### src/rtl/bcd_counter_pkg.sv
// bcd_pkg: shared digit type, BCD limits and nibble helpers for bcd_counter.
// Optional feature macro used across the slice: BCD_COUNTER_DOWN_EN (adds dn).
package bcd_pkg;

  typedef logic [3:0] bcd_digit_t;

  localparam bcd_digit_t BCD_MAX = 4'd9;
  localparam bcd_digit_t BCD_MIN = 4'd0;

  // True when the nibble is a legal decimal digit.
  function automatic logic is_bcd(input bcd_digit_t nibble);
    return (nibble <= BCD_MAX) ? 1'b1 : 1'b0;
  endfunction

  // Illegal nibbles collapse to zero so the register only ever holds BCD.
  function automatic bcd_digit_t sanitize(input bcd_digit_t nibble);
    return is_bcd(nibble) ? nibble : BCD_MIN;
  endfunction

endpackage

### src/rtl/bcd_counter_if.sv
// bcd_counter_if: control/data bundle between a driver and bcd_counter.
// With BCD_COUNTER_DOWN_EN defined the bundle also carries the dn select.
interface bcd_counter_if #(
  parameter int DIGITS = 4
);
  logic                  en;
  logic                  load;
  logic [4*DIGITS-1:0]   load_val;
`ifdef BCD_COUNTER_DOWN_EN
  logic                  dn;
`endif
  logic [4*DIGITS-1:0]   count;
  logic                  carry_out;
  logic                  load_err;

  modport master (
    output en,
    output load,
    output load_val,
`ifdef BCD_COUNTER_DOWN_EN
    output dn,
`endif
    input  count,
    input  carry_out,
    input  load_err
  );

  modport slave (
    input  en,
    input  load,
    input  load_val,
`ifdef BCD_COUNTER_DOWN_EN
    input  dn,
`endif
    output count,
    output carry_out,
    output load_err
  );

endinterface

### src/rtl/bcd_counter_digit.sv
// bcd_digit: one decimal digit register with increment (and optional
// decrement under BCD_COUNTER_DOWN_EN) plus its combinational carry/borrow.
module bcd_digit
  import bcd_pkg::*;
(
  input  logic       clk,
  input  logic       rst,
  input  logic       step,
  input  logic       load,
  input  bcd_digit_t load_nibble,
`ifdef BCD_COUNTER_DOWN_EN
  input  logic       dn,
`endif
  output bcd_digit_t q,
  output logic       carry
);

  bcd_digit_t q_r;
  bcd_digit_t q_next_s;
  logic       carry_s;

  // Next digit value: load beats step; anything out of range wraps safely.
  always_comb begin
    q_next_s = q_r;
    if (load) begin
      q_next_s = load_nibble;
    end else if (step) begin
`ifdef BCD_COUNTER_DOWN_EN
      if (dn) begin
        q_next_s = ((q_r == BCD_MIN) || !is_bcd(q_r)) ? BCD_MAX : (q_r - 4'd1);
      end else begin
        q_next_s = (q_r >= BCD_MAX) ? BCD_MIN : (q_r + 4'd1);
      end
`else
      q_next_s = (q_r >= BCD_MAX) ? BCD_MIN : (q_r + 4'd1);
`endif
    end else begin
      q_next_s = q_r;
    end
  end

  // Carry (or borrow) into the next digit when this one is at its limit.
  always_comb begin
    carry_s = 1'b0;
`ifdef BCD_COUNTER_DOWN_EN
    if (dn) begin
      carry_s = step & (q_r == BCD_MIN);
    end else begin
      carry_s = step & (q_r == BCD_MAX);
    end
`else
    carry_s = step & (q_r == BCD_MAX);
`endif
  end

  // Digit register.
  always_ff @(posedge clk or posedge rst) begin
    if (rst) begin
      q_r <= BCD_MIN;
    end else begin
      q_r <= q_next_s;
    end
  end

  assign q     = q_r;
  assign carry = carry_s;

endmodule

### src/rtl/bcd_counter.sv
// bcd_counter: DIGITS-wide synchronous BCD counter with parallel load,
// load sanitising, wrap pulse and load error flag. The ripple carry is
// purely combinational across all digits. Define BCD_COUNTER_DOWN_EN to
// add the dn (count down) input on the interface.
module bcd_counter
  import bcd_pkg::*;
#(
  parameter int DIGITS = 4
) (
  input  logic           clk,
  input  logic           rst,
  bcd_counter_if.slave   bus
);

  logic [DIGITS-1:0]   step_s;
  logic [DIGITS-1:0]   carry_s;
  logic [DIGITS-1:0]   bad_nibble_s;
  bcd_digit_t          load_nibble_s [DIGITS];
  bcd_digit_t          digit_q_s     [DIGITS];
  logic [4*DIGITS-1:0] count_s;
  logic                carry_out_r;
  logic                load_err_r;

  // Ripple chain: digit 0 steps on en, each higher digit on the carry below.
  always_comb begin
    step_s    = '0;
    step_s[0] = bus.en;
    for (int i = 1; i < DIGITS; i++) begin
      step_s[i] = carry_s[i-1];
    end
  end

  for (genvar i = 0; i < DIGITS; i++) begin : g_digit
    assign load_nibble_s[i]  = sanitize(bus.load_val[4*i +: 4]);
    assign bad_nibble_s[i]   = ~is_bcd(bus.load_val[4*i +: 4]);
    assign count_s[4*i +: 4] = digit_q_s[i];

    bcd_digit u_digit (
      .clk         (clk),
      .rst         (rst),
      .step        (step_s[i]),
      .load        (bus.load),
      .load_nibble (load_nibble_s[i]),
`ifdef BCD_COUNTER_DOWN_EN
      .dn          (bus.dn),
`endif
      .q           (digit_q_s[i]),
      .carry       (carry_s[i])
    );
  end

  // Status flags: wrap pulse is suppressed by a load; error only on a load.
  always_ff @(posedge clk or posedge rst) begin
    if (rst) begin
      carry_out_r <= 1'b0;
      load_err_r  <= 1'b0;
    end else begin
      carry_out_r <= (~bus.load) & carry_s[DIGITS-1];
      load_err_r  <= bus.load & (|bad_nibble_s);
    end
  end

  assign bus.count     = count_s;
  assign bus.carry_out = carry_out_r;
  assign bus.load_err  = load_err_r;

endmodule
### src/flat_wrapper.sv
// flat-port wrapper written by rule: the top's interface ports become plain ports
module bcd_counter_flat import bcd_pkg::*;
#(
  parameter int DIGITS = 4
)
  (clk, rst, bus_en, bus_load, bus_load_val, bus_count, bus_carry_out, bus_load_err);
  bcd_counter_if #(.DIGITS(DIGITS)) bus_i ();
  input  logic clk;
  input  logic rst;
  input wire logic [$bits(bus_i.en)-1:0] bus_en;
  input wire logic [$bits(bus_i.load)-1:0] bus_load;
  input wire logic [$bits(bus_i.load_val)-1:0] bus_load_val;
  output wire logic [$bits(bus_i.count)-1:0] bus_count;
  output wire logic [$bits(bus_i.carry_out)-1:0] bus_carry_out;
  output wire logic [$bits(bus_i.load_err)-1:0] bus_load_err;
  assign bus_i.en = bus_en;
  assign bus_i.load = bus_load;
  assign bus_i.load_val = bus_load_val;
  assign bus_count = bus_i.count;
  assign bus_carry_out = bus_i.carry_out;
  assign bus_load_err = bus_i.load_err;
  bcd_counter #(.DIGITS(DIGITS)) u_core (.clk(clk), .rst(rst), .bus(bus_i));
endmodule
### config.mk
export PLATFORM = asap7
export DESIGN_NAME = bcd_counter_flat
export DESIGN_NICKNAME = d
export VERILOG_FILES = /design/src/rtl/bcd_counter_pkg.sv /design/src/rtl/bcd_counter_if.sv /design/src/rtl/bcd_counter_digit.sv /design/src/rtl/bcd_counter.sv /design/src/flat_wrapper.sv
export SDC_FILE = /design/constraint.sdc
export NUM_CORES = 1
export LEC_CHECK = 0
export BUFFER_PORTS_ARGS = -buffer_cell BUFx4_ASAP7_75t_R
export CAP_MARGIN = 10
export CORE_MARGIN = 1.5
export CORE_UTILIZATION = 45
export CORNER = TC
export DETAILED_ROUTE_END_ITERATION = 12
export HOLD_SLACK_MARGIN = 6.0
export PLACE_DENSITY = 0.69
export SLEW_MARGIN = 20
export SYNTH_ARGS = -nofsm -noshare
export SYNTH_HDL_FRONTEND = slang
export SYNTH_SLANG_ARGS = --single-unit
export TNS_END_PERCENT = 10
### constraint.sdc
# times in ps, capacitances in fF
create_clock -name clk -period 407 [get_ports clk]
set_clock_uncertainty 5 [all_clocks]
set_input_delay 20.35 -clock clk [delete_from_list [all_inputs] [get_ports clk]]
set_output_delay 20.35 -clock clk [all_outputs]
set_load 2 [all_outputs]
=== After elaboration in Yosys (flattened, before gate mapping) ===
Cells that the tools add are included.

* Add/subtract/negate cells: 4
* $lt $le $gt $ge: 8
* Eq/ne operators: 4
* Multiplexer cells: 20
* Bitwise gates (word level): 11
* Reduce and logical (&&, ||, !) cells: 5

{| class="wikitable"
|+ Operators with widths
! operator !! number
|-
| $mux 4 || 16
|-
| $add 4x1->4 const B || 4
|-
| $eq 4x4->1 const B || 4
|-
| $ge 4x4->1 const B || 4
|-
| $le 4x4->1 const B || 4
|-
| $reduce_bool 2->1 || 4
|-
| $and 1x1->1 || 6
|-
| $not 1->1 || 5
|-
| $mux 1 || 4
|-
| $reduce_or 4->1 || 1
|}

* Flip-flop bits (word level): 18
* Input port bits: 20
* Output and inout bits: 18
* Logic and storage cells: 58

=== Depth between registers and ports, before layout ===
Gate-level depths: netlist of run 1.

* Depth after elaboration: 6
* Mapped depth: 5
* Gate-level depth less buffers: 4

=== Hierarchy ===
Synthesis of run 1 repeated with hierarchy kept, for this count alone.

* Cell total of the unflattened synthesis: 162
* Area total of the unflattened synthesis: 19.756 um2

{| class="wikitable"
|+ By module, submodules not included
! module !! times used !! cells an instance !! area an instance (um2) !! sequential area each (um2)
|-
| bcd_digit || 4 || 32 || 4.024 || 1.516
|-
| bcd_counter || 1 || 34 || 3.660 || 0.758
|}

=== Worst setup path after synthesis of run 1 ===
No wires, ideal clock.

* Path type: reg-to-reg
* Start point: reg u_core.g_digit[0].u_digit.q_r[1]
* End point: reg u_core.carry_out_r, in the netlist u_core.bus.carry_out
* Library setup time: 20.9 ps
* Arrival time: 217.0 ps
* Data required time: 381.1 ps
* Setup slack: 164.2 ps
* Cell stages (with the launch flop): 5
* Buffers on the path: 0
* Period minus slack after synthesis: 242.8 ps
* Cell sequence: DFFASRHQNx1 > NAND2x2 > OR4x2 > OR5x1 > NOR2x2

* Word-level cells in the longest chain between the ends: 6

{| class="wikitable"
|+ Ends and longest elaborated chain
! item !! line !! RTL
|-
| start: declaration || bcd_counter_digit.sv:18 || <nowiki>bcd_digit_t q_r;</nowiki>
|-
| start signal: assignment || bcd_counter_digit.sv:61 || <nowiki>q_r <= q_next_s;</nowiki>
|-
| $eq 4x4->1 || bcd_counter_digit.sv:52 || <nowiki>carry_s = step & (q_r == BCD_MAX);</nowiki>
|-
| $and 1x1->1 (4 in series) || bcd_counter_digit.sv:52 ||
|-
| $and 1x1->1 || bcd_counter.sv:58 || <nowiki>carry_out_r <= (~bus.load) & carry_s[DIGITS-1];</nowiki>
|-
| end signal: assignment || bcd_counter.sv:58 ||
|-
| end: declaration || bcd_counter.sv:21 || <nowiki>logic carry_out_r;</nowiki>
|}

No other way between the ends.
A chain may end at the register's enable or synchronous reset.

=== Final worst setup path of run 1 ===
* Start point: reg u_core.g_digit[0].u_digit.q_r[2]
* End point: reg u_core.carry_out_r, in the netlist u_core.bus.carry_out

The elaborated chain is that of the path after synthesis.

==> run summary, run 1 <==
Status - completed
Routed vias - 1838
First-pass GRT wire length - 806 µm
Setup TNS - 0 ps
Final Hold Fails - 0
Static Leakage - 19.46 nW
FF-to-FF setup slack - 135 ps
Total global routing overflow - 0
TritonCTS clock tree - built
Final setup margin - 135.1 ps
Vias in the first global route - 1726
Filler Cell Count - 271
Post-synthesis xor/xnor area fraction - 0.7246%
Total power - 146.1 µW
Hold_sp - bus_load_val[12]
Simple-gate share of the synthesized area - 30.11%
Setup repair bufs after CTS - 0
Gr usage total - 6.191%
Rows - 25
Worst-margin pin slew - 158.0 ps
Yosys Warn Count - 1
Die X - 10.01 µm
Antenna-violating nets left - 0
Max-cap viol count - 0
Wire length on M4 - 35 µm
Main combinational cell family by area after synthesis - simple AND/OR/NAND/NOR gates
I/O Buffers - 37
Routability congestion estimate - 0.5116
Critical Setup Path Class - reg -> reg
Worst setup path start - u_core.g_digit[0].u_digit.q[2]
Synth Cell Area - 22.13 µm²
Post-place setup slack - 132.8 ps
Final Cell Area - 28.07 µm²
Seq/Total Area, Yosys - 30.83%
Share of layout cells above drive strength 1 - 38.26%
Setup crit end kind - flop
CTS Hold Bufs - 11
Crit path required time - 432 ps
Slew Limit Fails - 0
Starting Density - 47.07%
Crit start category - flop
Bufs on Longest Clock Path - 2
Post-cts sizing count - 0
Synth Instances - 175
Power Density - 5206 nW/µm²
M2 WL - 182 µm
Tcrit/Tclk final - 66.82%
DIE AREA - 100.3 µm²
Adder-cell share of the synthesized area - 0%
Drt first pass iters - 3
Hold WS - 8.498 ps
Initial DRC count - 12
Slew margin rel. - 50.63%
M3 wire length - 245 µm
Avg Inst Size Synth - 0.1265 µm²
HPWL after DPL - 384.9 µm
RSZ-0062 raised after global routing - no
Hold Path Class - in -> reg
Clock sinks - 18
Top sig layer - M5
Diode count - 0
Core region area - 47.02 µm²
Clk root buf - BUFx2
Complex-gate fraction of the synthesized area - 27.73%
Max IR drop VDD - 1.139 mV
CP Max Fanout - 8
Dpl cell area - 27.05 µm²
TritonCTS Buffers - 3
WL/cell - 1.761 µm
Max H-tree Level - 1
Synth-to-layout area growth - 26.81%
Worst Path Arrival - 297 ps
Vias/cell - 6.564
Tmin final - 272.0 ps
Clock slew at the register clock pins of the worst setup and hold paths - 32 ps
Highest Clock Rate - 3677 MHz
Clock Latency Late Sink - 46 ps
Nets - 252
Die Ht - 10.01 µm
DRC Markers - 0
Largest net degree at the start of global routing - 31
Yosys cell types - 35
Worst r2r src - u_core.g_digit[0].u_digit.q[2]
DRT Wirelength - 493 µm
Ports - 38
Final Setup Violations - 0
#FFs+latches synth - 18
[report_power, final]
| group | internal [mW] | switching, mW | leakage [nW] |
|---|---|---|---|
| sequential | 0.0460 | 0.0138 | 2.97 |
| clock | 0.00773 | 0.0166 | 0.205 |
| combinational | 0.0327 | 0.0292 | 16.3 |
| total | 0.0865 | 0.0596 | 19.5 |
[layer usage]
metal / GRT usage (%) / vias up
M6: 0 / 0
M5: 2.645 / 0
M7: 0 / -
M4: 1.622 / 30
M1: - / 709
M3: 12.54 / 107
M2: 13.16 / 992
[registers in the layout, summed over array words and instances (netlist names)]
signal,cells
u_core.g_digit.u_digit.q,16
u_core.bus.load_err,1
u_core.bus.carry_out,1
[stage by stage]
step | instances | util, %
6_report | 280 | 59.69
5_1_grt | 280 | 59.69
4_1_cts | 280 | 59.69
3_5_place_dp | 266 | 57.52
3_3_place_gp | 266 | 57.52
2_1_floorplan | 192 | -
[cells by family (layout without fill, tap and decap cells)]
kind of cell	after synthesis	in the layout
simple gates	67	67
compound gates	48	48
buf+inv	40	78
flops	18	18
other cells	1	18
xor+xnor	1	1
[cells in the final DEF (no fill, tap or decap)]
master | Yosys | routed
AND5x1 | 1 | 1
AOI221x1 | 2 | 2
AO21x2 | 1 | 1
NOR2x1 | 12 | 12
AND4x1 | 5 | 5
BUFx4 | 0 | 37
OR4x1 | 4 | 4
BUFx2 | 9 | 14
AO21x1 | 8 | 8
OA31x2 | 3 | 3
NAND2x2 | 1 | 1
NOR2x2 | 1 | 1
DFFASRHQNx1 | 18 | 18
INVx1 | 23 | 23
OA21x2 | 3 | 3
OA211x2 | 6 | 6
AND5x2 | 2 | 2
AO211x2 | 1 | 1
TIEHIx1 | 1 | 18
NAND2x1 | 9 | 9
OR3x1 | 8 | 8
OAI21x1 | 8 | 8
AO221x1 | 5 | 5
AOI22x1 | 1 | 1
AND3x1 | 7 | 7
OR2x2 | 5 | 5
OR4x2 | 1 | 1
AND2x2 | 8 | 8
INVx2 | 4 | 4
AOI211x1 | 1 | 1
AO32x1 | 3 | 3
OR5x1 | 3 | 3
AOI21x1 | 6 | 6
XNOR2x2 | 1 | 1
[layout make-up]
cell class | count | area, µm² | share of cell area (%)
multi-input cells | 116 | 12.96 | 46.18
flip-flops and latches | 18 | 6.823 | 24.31
repair buffers | 48 | 4.578 | 16.31
well taps | 50 | 1.458 | 5.195
inverters | 27 | 1.239 | 4.416
tie cells | 18 | 0.7873 | 2.805
clock buffers | 3 | 0.2187 | 0.7792
[worst paths after layout]
| check | depth (start not counted) | endpoint |
|---|---|---|
| worst max-delay path | 4 | u_core.bus.carry_out |
| worst min-delay path | 3 | u_core.g_digit[3].u_digit.q[0] |
| worst max register to register | 4 | u_core.bus.carry_out |
| worst min register to register | 1 | u_core.g_digit[0].u_digit.q[1] |
| max in group asynchronous | 2 | u_core.g_digit[0].u_digit.q[1] |
| min in group asynchronous | 2 | u_core.g_digit[3].u_digit.q[1] |
[cells in the mapped netlist]
cell | count | area [µm²]
INVx2 | 4 | 0.2333
NOR2x1 | 12 | 1.050
INVx1 | 23 | 1.006
OR5x1 | 3 | 0.3499
AND4x1 | 5 | 0.5103
AOI21x1 | 6 | 0.6998
AO21x1 | 8 | 0.6998
NAND2x1 | 9 | 0.7873
OR2x2 | 5 | 0.4374
AOI221x1 | 2 | 0.4082
OR3x1 | 8 | 0.6998
AND5x2 | 2 | 0.5832
AND3x1 | 7 | 0.6124
AOI211x1 | 1 | 0.1750
AOI22x1 | 1 | 0.1458
NOR2x2 | 1 | 0.1458
BUFx3 | 3 | 0.2624
OA21x2 | 3 | 0.3062
NAND2x2 | 1 | 0.1458
DFFASRHQNx1 | 18 | 6.823
OAI21x1 | 8 | 0.9331
OA211x2 | 6 | 0.6998
AO211x2 | 1 | 0.2333
BUFx6f | 1 | 0.1458
AND5x1 | 1 | 0.1166
AND2x2 | 8 | 0.6998
TIEHIx1 | 1 | 0.04374
AO221x1 | 5 | 0.7290
OR4x2 | 1 | 0.1166
AO32x1 | 3 | 0.3499
AO21x2 | 1 | 0.1021
OR4x1 | 4 | 0.4082
BUFx2 | 9 | 0.6561
XNOR2x2 | 1 | 0.1604
OA31x2 | 3 | 0.6561
[critical path: stages, from the launching register on]
cell	delay (ps)
DFFASRHQNx1	97
NAND2x2	21
OR4x2	61
OR5x1	58
NOR2x2	12
(Power assumes the default switching activity.)
==> inputs of run 2 (changes only) <==
==> constraint.sdc (replaced) <==
# times in ps, capacitances in fF
create_clock -name clk -period 271 [get_ports clk]
set_clock_uncertainty 5 [all_clocks]
set_input_delay 13.55 -clock clk [delete_from_list [all_inputs] [get_ports clk]]
set_output_delay 13.55 -clock clk [all_outputs]
set_load 2 [all_outputs]
==> run 2 against run 1 <==
Net effect:
- first-iteration DRC count grew to 3.3 times the previous value
- die area unchanged
- count of clock-buffer cells in the layout unchanged
- sequential power increased by 46%
- global-route usage up 0.073 points
- total power grew 52%
- worst setup slack worse by 120 ps
- final cell count increased by 3.9%
- maximum frequency grew 6.6%
- clock power grew 46%
- highest routed layer unchanged
==> run summary, run 2 (same netlist as run 1, synthesis figures left out) <==
Critical-path cell list - INVx2 > AND5x2 > OA21x2 > AO32x1 > BUFx2
Switching power - 89.10 µW
Slew margin rel. - 49.54%
Hold Path Class - in -> async
Filler Cell Count - 281
Most frequent cells in the layout - BUFx4 (37), INVx1 (23), BUFx2 (19), DFFASRHQNx1 (18), TIEHIx1 (18)
Final Setup Violations - 0
Setup TNS - 0 ps
Crit path required time - 296 ps
Placed insts - 272
I/O Buffers - 37
Combinational share of power - 44.8%
Total global routing overflow - 0
Worst Path Arrival - 280 ps
Clock share of power - 15.9%
Post-place setup slack - 20.50 ps
Final Hold Fails - 0
Setup crit end kind - flop
Status - completed
HPWL after DPL - 396.7 µm
Largest net degree at the start of global routing - 30
Switching share of power - 40.06%
Post-cts sizing count - 0
Sequential Power Share - 39.3%
Crit start category - flop
Routability congestion estimate - 0.5142
Nets - 263
Core region area - 47.02 µm²
Routed vias - 1853
CP max stage cell - DFFASRHQNx1
Vias in the first global route - 1848
Synth-to-layout area growth - 30.83%
Tcrit/Tclk final - 94.16%
Commonest non-fill, non-tap cell in the layout - BUFx4
Area of the multi-input gates - 12.96 µm²
Initial DRC count - 40
Bufs on Longest Clock Path - 2
Power Density - 7682 nW/µm²
Die Ht - 10.01 µm
Final setup margin - 15.83 ps
Antenna-violating nets left - 0
TritonCTS clock tree - built
Clock slew at the register clock pins of the worst setup and hold paths - 30 ps
Clk root buf - BUFx2
Max-cap viol count - 0
Die X - 10.01 µm
Max reg flops - 16
WL/cell - 1.729 µm
Static Leakage - 20.57 nW
Worst-margin pin slew - 161.5 ps
Setup repair bufs after CTS - 0
Post-Layout Cell Count - 291
Diode count - 0
TritonCTS Buffers - 3
Ports - 38
DRC Markers - 0
Vias/cell - 6.368
DIE AREA - 100.3 µm²
Tmin final - 255.2 ps
Slew Limit Fails - 0
Gr usage total - 6.264%
Drt first pass iters - 3
Rows - 25
Max incr delay on CP - 83 ps
Clock sinks - 18
First-pass GRT wire length - 830 µm
DRT Wirelength - 503 µm
CP Max Fanout - 9
Critical Setup Path Class - reg -> reg
Clock Latency Late Sink - 45 ps
RSZ-0062 raised after global routing - no
Highest Clock Rate - 3919 MHz
Share of layout cells above drive strength 1 - 41.08%
Max IR drop VDD - 1.519 mV
Reg area - 6.823 µm²
Int Power - 133.3 µW
Max H-tree Level - 1
Starting Density - 47.07%
[run 2: cell types whose count changed in the layout (fill, tap and decap cells not counted), sizes merged]
cell	change
BUF	+11
[run 2: final timing paths]
| path | start | to | slack (ps) | cells after the start |
|---|---|---|---|---|
| worst max-delay path | u_core.g_digit[0].u_digit.q[0] | u_core.g_digit[1].u_digit.q[2] | 16 | 5 |
| min in group clk | bus_load_val[5] | u_core.g_digit[1].u_digit.q[1] | 9 | 3 |
| worst min-delay path | rst | u_core.g_digit[3].u_digit.q[0] | 6 | 2 |
| worst max register to register | u_core.g_digit[0].u_digit.q[0] | u_core.g_digit[1].u_digit.q[2] | 16 | 5 |
| max in group asynchronous | rst | u_core.g_digit[1].u_digit.q[2] | 227 | 2 |
| worst min register to register | u_core.g_digit[0].u_digit.q[1] | u_core.g_digit[0].u_digit.q[1] | 81 | 2 |
[run 2: final cells by class]
cell class | count | share of cell area (%)
tap | 50 | 5.035
inverter | 27 | 4.280
multi-input combinational | 116 | 44.76
sequential | 18 | 23.56
timing repair buffer | 59 | 18.88
tie | 18 | 2.719
clock buffer | 3 | 0.7553
[run 2: metal layers]
metal	GRT usage, %	vias up	wire (µm)
M2	12.27	1006	174
M4	2.028	27	42
M3	13.50	89	260
M5	2.393	0	26
M7	0	-	0
M1	-	731	-
M6	0	0	0
[run 2: critical path, delay by kind of cell (launching register included)]
family	cells	cell delay [ps]
buf+inv	2	44
simple gates	1	54
flops	1	83
compound gates	2	54
[run 2: repair_timing]
action,in CTS,in global routing
endpoints found under the setup margin,0,0
hold endpoints to repair,9,1
hold buffers,15,1
[run 2: metrics by stage]
stage / hold slack, ps / util (%) / area (µm²) / power [mW]
2_1_floorplan: 16.48 / - / 22.88 / 0.1561
3_3_place_gp: 43.87 / 58.64 / 27.57 / 0.1838
3_5_place_dp: 43.96 / 58.64 / 27.57 / 0.1851
4_1_cts: 6.197 / 61.43 / 28.88 / 0.2241
5_1_grt: 6.181 / 61.58 / 28.96 / 0.2313
6_report: 6.430 / 61.58 / 28.96 / 0.2224
[run 2: power groups by stage]
stage | logic, mW | clock network (mW) | registers (mW)
CTS | 0.0999 | 0.0369 | 0.0872
global route | 0.105 | 0.0384 | 0.0883
detailed placement | 0.0960 | 0 | 0.0891
global placement | 0.0952 | 0 | 0.0886
finish | 0.0996 | 0.0354 | 0.0874
floorplan | 0.0780 | 0 | 0.0781
